==> config.mk <==
export PLATFORM = asap7
export DESIGN_NAME = cube_frame_buffer_flat
export DESIGN_NICKNAME = d
export VERILOG_FILES = /design/src/rtl/cube_frame_buffer_if.sv /design/src/rtl/cube_frame_buffer.sv /design/src/flat_wrapper.sv
export SDC_FILE = /design/constraint.sdc
export NUM_CORES = 1
export LEC_CHECK = 0
export BUFFER_PORTS_ARGS = -buffer_cell BUFx2_ASAP7_75t_R
export CORE_UTILIZATION = 35
export CORNER = TC
export CTS_CLUSTER_SIZE = 12
export DETAILED_ROUTE_END_ITERATION = 7
export HOLD_SLACK_MARGIN = 5.0
export PLACE_DENSITY = 0.6
export RECOVER_POWER = 100
export SYNTH_ARGS = -nofsm -noshare
export SYNTH_HDL_FRONTEND = slang
export SYNTH_SLANG_ARGS = --single-unit
==> constraint.sdc <==
# times in ps, capacitances in fF
create_clock -name clk -period 310 [get_ports clk]
set_clock_uncertainty 10 [all_clocks]
set_input_delay 31 -clock clk [delete_from_list [all_inputs] [get_ports clk]]
set_output_delay 31 -clock clk [all_outputs]
set_load 10 [all_outputs]
==> src/rtl/cube_frame_buffer_if.sv <==
`default_nettype none
// ============================================================================
// Module      : cube_frame_buffer_if
// Description : Write-stream and display-read bus of the cube frame buffer.
//               master : upstream writer / display reader (drives wr_valid,
//                        wr_data, wr_sof, rd_addr)
//               slave  : the frame buffer (drives wr_ready, rd_data)
// Revision    : 1.0 - initial release
// ============================================================================
interface cube_frame_buffer_if;
    logic       wr_valid;   // upstream byte present on wr_data
    logic [7:0] wr_data;    // one latch row of one layer
    logic       wr_sof;     // wr_data is byte 0 of a frame
    logic       wr_ready;   // buffer accepts wr_data this cycle
    logic [5:0] rd_addr;    // {layer[2:0], latch[2:0]}
    logic [7:0] rd_data;    // front-buffer byte at rd_addr

    modport master (
        output wr_valid, wr_data, wr_sof, rd_addr,
        input  wr_ready, rd_data
    );

    modport slave (
        input  wr_valid, wr_data, wr_sof, rd_addr,
        output wr_ready, rd_data
    );
endinterface
`default_nettype wire

==> src/rtl/cube_frame_buffer.sv <==
`default_nettype none
// ============================================================================
// Module      : cube_frame_buffer
// Description : Double-buffered 8x8x8 LED cube frame store (64 bytes/frame).
//               Upstream fills the back bank byte by byte; the display reads
//               the front bank combinationally. A completed frame waits in
//               the back bank until the display signals frame_end, then the
//               banks swap.
// Ports       : clk            rising-edge system clock
//               rst_n          synchronous active-low reset
//               bus            cube_frame_buffer_if.slave (write stream and
//                              display read port)
//               frame_end      display finished a full layer sweep (pulse)
//               frame_pending  back frame complete, waiting for a swap
//               err_sof        sticky: start-of-frame seen mid-frame
//               swap_count     swaps since reset (only with
//                              CUBE_FB_SWAP_COUNT_EN defined)
// Options     : CUBE_FB_SWAP_COUNT_EN adds the swap_count output.
// Revision    : 1.0 - initial release
// ============================================================================
module cube_frame_buffer (
    input  logic                        clk,
    input  logic                        rst_n,
    cube_frame_buffer_if.slave          bus,
    input  logic                        frame_end,
    output logic                        frame_pending,
    output logic                        err_sof
`ifdef CUBE_FB_SWAP_COUNT_EN
    ,
    output logic [15:0]                 swap_count
`endif
);

    typedef enum logic [0:0] {
        ST_FILL = 1'b0,
        ST_PEND = 1'b1
    } state_t;

    state_t     state_q, state_d;
    logic [5:0] wptr_q, wptr_d;
    logic       sel_q, sel_d;               // 0: bank0 is front, 1: bank1 is front
    logic       front_valid_q, front_valid_d;
    logic       err_sof_q, err_sof_d;

    logic [7:0] bank0_q [64];
    logic [7:0] bank1_q [64];

    logic       accept;
    logic       swap;
    logic [5:0] wr_addr;

    // ------------------------------------------------------------------
    // Next-state / control
    // ------------------------------------------------------------------
    always_comb begin
        state_d       = state_q;
        wptr_d        = wptr_q;
        sel_d         = sel_q;
        front_valid_d = front_valid_q;
        err_sof_d     = err_sof_q;
        swap          = 1'b0;
        accept        = bus.wr_valid && (state_q == ST_FILL);
        // A start-of-frame byte always lands at address 0.
        wr_addr       = bus.wr_sof ? 6'd0 : wptr_q;

        case (state_q)
            ST_FILL: begin
                // frame_end is deliberately ignored here: a swap only ever
                // follows a frame that was already complete beforehand.
                if (accept) begin
                    if (bus.wr_sof) begin
                        wptr_d = 6'd1;
                        if (wptr_q != 6'd0) begin
                            err_sof_d = 1'b1;
                        end
                    end else begin
                        wptr_d = wptr_q + 6'd1;   // wraps 63 -> 0
                        if (wptr_q == 6'd63) begin
                            state_d = ST_PEND;
                        end
                    end
                end
            end
            ST_PEND: begin
                if (frame_end) begin
                    swap          = 1'b1;
                    sel_d         = ~sel_q;
                    front_valid_d = 1'b1;
                    state_d       = ST_FILL;
                end
            end
            default: begin
                state_d = ST_FILL;
            end
        endcase
    end

    // ------------------------------------------------------------------
    // State registers
    // ------------------------------------------------------------------
    always_ff @(posedge clk) begin
        if (!rst_n) begin
            state_q       <= ST_FILL;
            wptr_q        <= 6'd0;
            sel_q         <= 1'b0;
            front_valid_q <= 1'b0;
            err_sof_q     <= 1'b0;
        end else begin
            state_q       <= state_d;
            wptr_q        <= wptr_d;
            sel_q         <= sel_d;
            front_valid_q <= front_valid_d;
            err_sof_q     <= err_sof_d;
        end
    end

    // ------------------------------------------------------------------
    // Frame storage: the back bank is the one not selected as front.
    // Contents are not reset; a write in the reset cycle is dropped since
    // that frame is being discarded anyway.
    // ------------------------------------------------------------------
    always_ff @(posedge clk) begin
        if (rst_n && accept) begin
            if (sel_q) begin
                bank0_q[wr_addr] <= bus.wr_data;
            end else begin
                bank1_q[wr_addr] <= bus.wr_data;
            end
        end
    end

    // ------------------------------------------------------------------
    // Outputs
    // ------------------------------------------------------------------
    assign bus.wr_ready   = (state_q == ST_FILL);
    assign frame_pending  = (state_q == ST_PEND);
    assign err_sof        = err_sof_q;

    // Nothing is shown until the first frame has been swapped in.
    assign bus.rd_data = !front_valid_q ? 8'h00
                       : (sel_q ? bank1_q[bus.rd_addr] : bank0_q[bus.rd_addr]);

`ifdef CUBE_FB_SWAP_COUNT_EN
    logic [15:0] swap_count_q, swap_count_d;

    always_comb begin
        swap_count_d = swap_count_q;
        if (swap) begin
            swap_count_d = swap_count_q + 16'd1;   // wraps FFFF -> 0
        end
    end

    always_ff @(posedge clk) begin
        if (!rst_n) begin
            swap_count_q <= 16'd0;
        end else begin
            swap_count_q <= swap_count_d;
        end
    end

    assign swap_count = swap_count_q;
`else
    logic unused_swap;
    assign unused_swap = swap;
`endif

endmodule
`default_nettype wire

==> src/flat_wrapper.sv <==
// flat-port wrapper written by rule: the top's interface ports become plain ports
module cube_frame_buffer_flat 
  (clk, rst_n, frame_end, frame_pending, err_sof, bus_wr_valid, bus_wr_data, bus_wr_sof, bus_rd_addr, bus_wr_ready, bus_rd_data);
  cube_frame_buffer_if bus_i ();
  input  logic clk;
  input  logic rst_n;
  input  logic frame_end;
  output logic frame_pending;
  output logic err_sof;
  input wire logic [$bits(bus_i.wr_valid)-1:0] bus_wr_valid;
  input wire logic [$bits(bus_i.wr_data)-1:0] bus_wr_data;
  input wire logic [$bits(bus_i.wr_sof)-1:0] bus_wr_sof;
  input wire logic [$bits(bus_i.rd_addr)-1:0] bus_rd_addr;
  output wire logic [$bits(bus_i.wr_ready)-1:0] bus_wr_ready;
  output wire logic [$bits(bus_i.rd_data)-1:0] bus_rd_data;
  assign bus_i.wr_valid = bus_wr_valid;
  assign bus_i.wr_data = bus_wr_data;
  assign bus_i.wr_sof = bus_wr_sof;
  assign bus_i.rd_addr = bus_rd_addr;
  assign bus_wr_ready = bus_i.wr_ready;
  assign bus_rd_data = bus_i.rd_data;
  cube_frame_buffer u_core (.clk(clk), .rst_n(rst_n), .bus(bus_i), .frame_end(frame_end), .frame_pending(frame_pending), .err_sof(err_sof));
endmodule
==> flow_summary.yaml, run 1 <==
run_status:
  status: "complete, but fails checks"
  violations: "negative setup slack"
floorplanning:
  chipHeight_um: 46.6
  die_area_um2: 2180
  rows: 165
  core_um2: 1990
  fp.dieW_um: 46.6
  pin_count: 30
  initial_core_util_pct: 35.1
detailed_routing:
  drc: 0
  viasPerCell: 7.65
  ant_nets: 0
  first_pass_iters: 4
  vias: 51300
  routed_wl_mm: 18.2
  drt_iter0_drc: 1216
  wl_per_cell_um: 2.71
sta:
  setup_ws_ps: -158
  maxSlewHeadroom_pct: 36.2
  final_hold_viol_count: 0
  final-setup-viol-count: 787
  rsz0062_at_grt: "yes"
  worstMarginPinSlew_ps: 204
  clock.fmax_ghz: 2.14
  period_share_pct: 151
  slew_violations: 0
  whs_ps: 18.4
  min_period_ps: 468
placement:
  dp_hpwl_mm: 12.1
  gp_congestion: 0.585
  io_buffers: 29
setup_path:
  max_stage_delay_ps: 56
  crit_chain: "NAND2x1, OA211x2, OA21x2, OR4x1, AO33x2, OA21x2, OR3x2, BUFx6f"
  crit_required_ps: 269
  cpMostUsedCell: "OA21x2"
  crit_fanout: 2
  critical_path_class: "reg -> out"
  start_kind: "flop"
  worst_path_max_delay_cell: "DFFHQNx1"
  arrival_ps: 427
  endpoint_kind: "output port"
clocking:
  cts_buffers: 96
  path_clk_slew_ps: 13
  clockRootBuffer: "BUFx16f"
  cts_sinks: 1034
  insertion_delay_ps: 99
  clockBufferDepth: 3
  tritoncts: "built"
  h-tree-depth: 3
cells_and_area:
  layout_commonest_cell: "AO21x1"
  fill_cells: 9266
  layout_common_cells: "AO21x1 (1041), DFFHQNx1 (1032), BUFx3 (936)"
  final_layout_size_suffix_gt1_share_pct: 35.2
  syn_to_final_growth_pct: 19.6
  n_antenna_cell: 0
  finalNetCount: 6291
  utilization_pct: 42.0
logic_synthesis:
  syn_inst: 5495
  ys_top_cells_by_area: "DFFHQNx1 (43%), AO21x1 (13%), NOR2x1 (11%)"
  post_synth.cell_area_avg_um2: 0.127
  ys_seq_elements: 1034
  synth_top_area_share_pct: 43.2
  synth.distinct_cells: 30
  synth_nets: 5514
  ys_seq_area_share_pct: 43.2
  yosys_warnings: 1
  synth_largest_area_cell: "DFFHQNx1"
  mappedNetlistArea_um2: 698
worst_hold_path:
  hold_path.class: "in -> reg"
global_route:
  grt_max_degree: 71
  grt_pass1_vias: 44400
  track_usage_pct: 9.70
  grt_pass1_wl_mm: 26.3
  overflow: 0
power_and_ir_drop:
  p_total_mw: 9.38
  peakVddDrop_v: 0.00539
  p_leak_nw: 914
  powerDensity_nw_per_um2: 11200
job:
  max_cap_violations: 0
## Yosys cell counts
master	number
BUFx12f	5
AND4x1	7
DFFHQNx1	1034
AO32x1	5
BUFx2	439
INVx3	1
BUFx6f	5
AOI211x1	79
INVx1	342
OA33x2	14
XNOR2x2	2
AOI21x1	14
OR5x1	2
AO221x1	11
OA21x2	144
OAI21x1	3
BUFx4f	13
OR2x2	94
INVx2	1
AO21x1	1042
AND3x1	133
OR4x1	100
OA211x2	413
NOR2x1	886
OR3x1	22
AND2x2	203
AO33x2	7
NAND2x1	444
OAI22x1	5
BUFx3	25
## layer usage
layer  global-route usage [%]  routed length, µm  up-vias  part of all wire, %
M6                          0                  7        0                0.039
M2                       24.4               7600    28500                   42
M4                       1.96               1600      221                  8.8
M7                          0                  0        -                    0
M3                       19.5               8640     2560                   48
M1                          -                  -    19900                    -
M5                       1.26                324        4                  1.8
## layout make-up
type	instances	area [µm²]	share of cell area (%)
Clock inverter	4	0.816	0.0979
Timing Repair Buffer	1152	109	13.1
Multi-Input combinational cell	3644	353	42.3
Clock buffer	107	42.5	5.09
Sequential cell	1034	302	36.1
Inverter	344	15.4	1.85
Tap cell	413	12.0	1.44
## registers in the layout, summed over array words and instances, names as in the netlist
register              flops
u_core.bank0_q          512
u_core.bank1_q          512
u_core.wptr_q             6
u_core.err_sof            1
u_core.frame_pending      1
u_core.front_valid_q      1
u_core.sel_q              1
## critical path, delay by kind of cell (launching register included)
kind	cells	cell delay [ps]
simple gates	3	93
flops	1	56
compound gates	4	149
buf+inv	1	27
## per-stage QoR
step	setup WS (ps)	setup TNS (ps)	instance area (µm²)	instances
after floorplan	-41.7	-7158	716	5495
after global placement	-136	-1092	783	6512
after detailed placement	-136	-1101	783	6512
after CTS	-181	-1335	831	6667
after global routing	-178	-14261	834	6698
final	-158	-8234	834	6698
## worst paths after layout
| kind | endpoint | from | slack (ps) | cells after the start |
|---|---|---|---|---|
| hold / removal | u_core.bank0_q[32][4]$_DFFE_PP_ | bus_wr_data[4] | 18 | 3 |
| setup reg to reg | u_core.bank0_q[58][5]$_DFFE_PP_ | u_core.frame_pending$_SDFF_PN0_ | -27 | 6 |
| setup / recovery | bus_rd_data[5] | u_core.bank1_q[63][5]$_DFFE_PP_ | -158 | 8 |
| hold reg to reg | u_core.bank0_q[58][2]$_DFFE_PP_ | u_core.bank0_q[58][2]$_DFFE_PP_ | 56 | 2 |
## power by group
group          leakage (nW)  internal (mW)  switching, mW  total [mW]
clock network          69.9           3.10           1.55        4.64
registers               220           4.03         0.0246        4.05
logic                   624          0.317          0.368       0.685
total                   914           7.44           1.94        9.38
## cells by family (layout without fill, tap and decap cells)
logic type,count (synthesis),in the layout,synth area share [%]
AO/OA/AOI/OAI,1737,1737,25.2
XOR/XNOR,2,2,0.0460
buffers and inverters,831,1607,7.58
flip-flops,1034,1034,43.2
AND/OR/NAND/NOR,1891,1905,23.9
## repair_timing
| item | 4_1_cts | 5_1_grt |
|---|---|---|
| resized for setup | 46 | 31 |
| endpoints found under the setup margin | 75 | 297 |
| gates cloned | 4 | 11 |
| hold buffers | 35 | 0 |
| setup buffers | 5 | 20 |
| pin swaps | 27 | 47 |
| endpoints found under the hold margin | 375 | 0 |
Power figures use the tool's default switching activity.
==> run 2, diff against run 1 <==
Settings changed: CORE_UTILIZATION 35 to 30, CTS_CLUSTER_SIZE 12 to not set, PLACE_DENSITY 0.6 to 0.55.
==> run 2 against run 1 <==
Against the previous run: the run still ends with negative setup slack unresolved; largest power group is now sequential cells; sequential power about the same; first-iteration DRC count down 10%; die area up 16%; critical endpoint is now bus_rd_data[3]; combinational power up 0.6%; maximum frequency down 1.2%; largest cell class unchanged; worst hold slack better by 5.5 ps; critical path type unchanged; cell count up 0.75%; global-route usage down 1.3 points; routed wire length up 2.1%.
==> flow_summary.yaml, run 2 (synthesis results as in run 1) <==
run_status:
  status: "complete, but fails checks"
  violations: "negative setup slack"
power_and_ir_drop:
  p_leak_nw: 896
  p_comb_share_pct: 8.2
  power_frac_seq_pct: 47.8
  switching_share_pct: 22.2
  p_sw_mw: 1.87
  peakVddDrop_v: 0.00779
  pwr-share-clk_pct: 44.0
  internal-power_mw: 6.55
  p_total_mw: 8.42
  powerDensity_nw_per_um2: 10200
sta:
  rsz0062_at_grt: "yes"
  whs_ps: 23.9
  worstMarginPinSlew_ps: 200
  clock.fmax_ghz: 2.11
  min_period_ps: 474
  setup_ws_ps: -164
  final_hold_viol_count: 0
  final-setup-viol-count: 613
  maxSlewHeadroom_pct: 37.6
  period_share_pct: 153
  slew_violations: 0
setup_path:
  critical_path_class: "reg -> out"
  endpoint_kind: "output port"
  start_kind: "flop"
  crit_required_ps: 269
  arrival_ps: 433
  max_stage_delay_ps: 59
  crit_fanout: 2
  crit_chain: "NAND2x1, OA211x2, OA21x2, OR4x1, AO33x2, OR3x1, AO221x2, BUFx6f"
  worst_path_max_delay_cell: "DFFHQNx1"
clocking:
  insertion_delay_ps: 98
  clockRootBuffer: "BUFx16f"
  h-tree-depth: 2
  cts_buffers: 59
  clockBufferDepth: 3
  tritoncts: "built"
  cts_sinks: 1034
  path_clk_slew_ps: 17
cells_and_area:
  layout_common_cells: "AO21x1 (1042), DFFHQNx1 (1032), BUFx3 (966)"
  multi_input_area_um2: 351
  layout_commonest_cell: "AO21x1"
  register_area_um2: 302
  n_antenna_cell: 0
  largest_registers: "u_core.bank0_q (512), u_core.bank1_q (512), u_core.wptr_q (6)"
  utilization_pct: 35.6
  finalNetCount: 6274
  final_layout_size_suffix_gt1_share_pct: 35.2
  syn_to_final_growth_pct: 18.3
  fill_cells: 10500
global_route:
  grt_max_degree: 62
  grt_pass1_wl_mm: 26.7
  track_usage_pct: 8.42
  overflow: 0
  grt_pass1_vias: 44100
floorplanning:
  rows: 178
  chipHeight_um: 50.2
  core_um2: 2310
  pin_count: 30
  initial_core_util_pct: 30.1
  fp.dieW_um: 50.2
  die_area_um2: 2520
placement:
  dp_hpwl_mm: 12.3
  gp_congestion: 0.572
  io_buffers: 29
detailed_routing:
  first_pass_iters: 7
  ant_nets: 0
  viasPerCell: 7.54
  vias: 50900
  wl_per_cell_um: 2.75
  drt_iter0_drc: 1092
  drc: 0
  routed_wl_mm: 18.6
worst_hold_path:
  hold_path.class: "in -> reg"
job:
  max_cap_violations: 0
## run 2: power by group through the flow
| stage | logic [mW] | registers, mW | clock network, mW |
|---|---|---|---|
| floorplan | 0.478 | 4.16 | 0 |
| global placement | 0.677 | 4.16 | 0 |
| detailed placement | 0.677 | 4.16 | 0 |
| CTS | 0.689 | 4.03 | 3.74 |
| global route | 0.716 | 4.02 | 3.85 |
| finish | 0.689 | 4.03 | 3.70 |
## run 2: layout make-up
type                    count  share of cell area [%]
multi-input cells        3637                    42.6
flip-flops and latches   1034                    36.6
repair buffers           1179                    13.5
clock buffers              94                    3.76
inverters                 344                    1.86
well taps                 446                    1.58
clock inverters            14                   0.189
## run 2: repair_timing
action	4_1_cts	5_1_grt
cloned	1	7
setup endpoints to repair	42	186
pin swaps	18	16
hold endpoints to repair	346	0
setup buffers	3	12
hold buffers	36	0
gates resized for setup	27	28
## run 2: through the flow
stage / cells / setup slack [ps] / cell area (µm²) / setup TNS [ps]
after floorplan: 5495 / -41.7 / 716 / -7158
after global placement: 6581 / -142 / 787 / -1094
after detailed placement: 6581 / -142 / 787 / -1102
after CTS: 6729 / -179 / 824 / -1342
after global routing: 6748 / -178 / 825 / -10591
final: 6748 / -164 / 825 / -5886
## run 2: layer usage
layer  vias to the layer above  wire (µm)  track usage (%)
M5                           0        202            0.760
M4                         142       1440             1.56
M2                       28500       8120             21.7
M3                        2272       8800             16.8
M1                       19900          -                -
M7                           -          0                0
M6                           0          0                0
## run 2: final timing paths
check	cells past startpoint	slack (ps)	endpoint	from
worst max register to register	8	-32	u_core.bank0_q[61][1]$_DFFE_PP_	u_core.frame_pending$_SDFF_PN0_
worst min-delay path	3	24	u_core.bank0_q[12][0]$_DFFE_PP_	bus_wr_data[0]
worst max-delay path	8	-164	bus_rd_data[3]	u_core.bank1_q[39][3]$_DFFE_PP_
worst min register to register	1	43	u_core.bank0_q[60][2]$_DFFE_PP_	u_core.bank0_q[60][2]$_DFFE_PP_
## run 2: worst max-delay path: cells and delay by family (launching register included)
kind	cells	cell delay, ps
and+or+nand+nor	3	89
AOI/OAI and AO/OA	4	154
DFF	1	59
buffers and inverters	1	26
==> run 3, diff against run 2 <==
Settings changed: CTS_BUF_LIST set to BUFx4_ASAP7_75t_R BUFx8_ASAP7_75t_R BUFx16f_ASAP7_75t_R.
==> run 3 against run 2 <==
Against the previous run: via count grew 0.22%; clock power is 17% lower; critical path depth unchanged; the flow still finishes with violations (negative setup slack).
==> flow_summary.yaml, run 3 (synthesis results as in run 1) <==
cells_and_area:
  final_layout_size_suffix_gt1_share_pct: 35.2
  fill_cells: 10500
  syn_to_final_growth_pct: 17.4
  layout_commonest_cell: "AO21x1"
  largest_registers: "u_core.bank0_q (512), u_core.bank1_q (512), u_core.wptr_q (6)"
  finalNetCount: 6274
  layout_common_cells: "AO21x1 (1042), DFFHQNx1 (1032), BUFx3 (966)"
  n_antenna_cell: 0
detailed_routing:
  viasPerCell: 7.55
  first_pass_iters: 4
  ant_nets: 0
  vias: 51000
  drt_iter0_drc: 1191
  wl_per_cell_um: 2.75
  drc: 0
  routed_wl_mm: 18.5
run_status:
  violations: "negative setup slack"
  status: "complete, but fails checks"
floorplanning:
  pin_count: 30
  fp.dieW_um: 50.2
  die_area_um2: 2520
  initial_core_util_pct: 30.1
  chipHeight_um: 50.2
  core_um2: 2310
  rows: 178
placement:
  place_ws_ps: -142
  gp_congestion: 0.572
  io_buffers: 29
  dp_hpwl_mm: 12.3
sta:
  whs_ps: 18.1
  final-setup-viol-count: 730
  final_hold_viol_count: 0
  slew_violations: 0
  rsz0062_at_grt: "yes"
  maxSlewHeadroom_pct: 40.2
  period_share_pct: 153
  setup_ws_ps: -164
  clock.fmax_ghz: 2.11
  min_period_ps: 474
  worstMarginPinSlew_ps: 191
global_route:
  grt_pass1_wl_mm: 26.8
  grt_max_degree: 62
  grt_pass1_vias: 44100
  overflow: 0
  track_usage_pct: 8.46
setup_path:
  worst-r2r-setup-slack_ps: -25
  arrival_ps: 433
  reg2regPathDepth: 7
  critical_path_class: "reg -> out"
  crit_fanout: 2
  endpoint_kind: "output port"
  worstReg2RegEnd: "u_core.bank0_q[44][6]$_DFFE_PP_"
  worstReg2RegStart: "u_core.frame_pending$_SDFF_PN0_"
  crit_start: "u_core.bank1_q[55][3]$_DFFE_PP_"
  crit_required_ps: 269
  start_kind: "flop"
worst_hold_path:
  holdPathStages: 5
  min_from: "frame_end"
  min_to: "u_core.front_valid_q$_SDFFE_PN0P_"
  hold_path.class: "in -> reg"
clocking:
  cts_sinks: 1034
  insertion_delay_ps: 98
  clockBufferDepth: 3
  clockRootBuffer: "BUFx16f"
  cts_buffers: 59
  h-tree-depth: 2
  path_clk_slew_ps: 16
  tritoncts: "built"
power_and_ir_drop:
  internal-power_mw: 5.90
  pwr-share-clk_pct: 39.3
  p_leak_nw: 886
  power_frac_seq_pct: 51.8
  peakVddDrop_v: 0.00624
  p_comb_share_pct: 8.9
  p_sw_mw: 1.87
  powerDensity_nw_per_um2: 9490
  switching_share_pct: 24.0
job:
  max_cap_violations: 0
==> run 3: changes by cell type in the layout (fill, tap and decap cells not counted), sizes merged <==
| cell | before | now |
|---|---|---|
| AND2 | 204 | 205 |
| BUF | 1273 | 1258 |
| INV | 357 | 369 |
| NAND2 | 450 | 452 |
==> run 3: per-layer routing <==
layer	GRT usage (%)	vias to the layer above	routed length (µm)
M1	-	19900	-
M6	0	0	4
M5	0.737	4	192
M4	1.64	131	1490
M2	21.8	28600	8100
M3	16.9	2309	8760
M7	0	-	0
==> run 3: worst max-delay path, cell delays in order, from the launching register on <==
cell      delay (ps)
DFFHQNx1          57
NAND2x1           11
OA211x2           40
OA21x2            26
OR4x1             38
AO33x2            51
OR3x1             38
AO221x2           44
BUFx6f            26
==> run 3: layout make-up <==
type                    instances  area, µm²  share of cell area [%]
clock buffers                  82       22.9                    2.79
multi-input cells            3640        352                    43.0
inverters                     344       15.3                    1.87
clock inverters                26       2.26                   0.276
repair buffers               1176        112                    13.6
well taps                     446       13.0                    1.59
flip-flops and latches       1034        302                    36.8
==> run 3: power groups by stage <==
stage	clock [mW]	sequential (mW)	combinational, mW
2_1_floorplan	0	4.16	0.478
6_report	3.06	4.03	0.688
5_1_grt	3.20	4.02	0.715
3_5_place_dp	0	4.16	0.677
3_3_place_gp	0	4.16	0.677
4_1_cts	3.08	4.03	0.688
==> run 3: metrics by stage <==
step           utilization (%)  power, mW  instances  area, µm²  setup TNS (ps)
6_report                  35.4       7.77       6748        819           -5790
5_1_grt                   35.4       7.93       6748        819           -9460
4_1_cts                   35.3       7.80       6730        817           -1314
3_5_place_dp              34.0       4.83       6581        787           -1102
3_3_place_gp              34.0       4.83       6581        787           -1094
2_1_floorplan                -       4.64       5495        716           -7158
==> run 3: worst max path at each step <==
stage,endpoint,cells after the start
4_1_cts,bus_rd_data[3],8
2_1_floorplan,bus_rd_data[3],10
6_report,bus_rd_data[3],8
5_1_grt,bus_rd_data[3],8
3_3_place_gp,bus_rd_data[3],10
3_5_place_dp,bus_rd_data[3],10
==> run 3: repair_timing <==
action,4_1_cts,5_1_grt
gates resized for setup,42,33
hold buffers,32,0
endpoints found under the hold margin,228,0
endpoints found under the setup margin,85,263
setup buffers,3,14
cloned,6,5
pin swaps,23,20
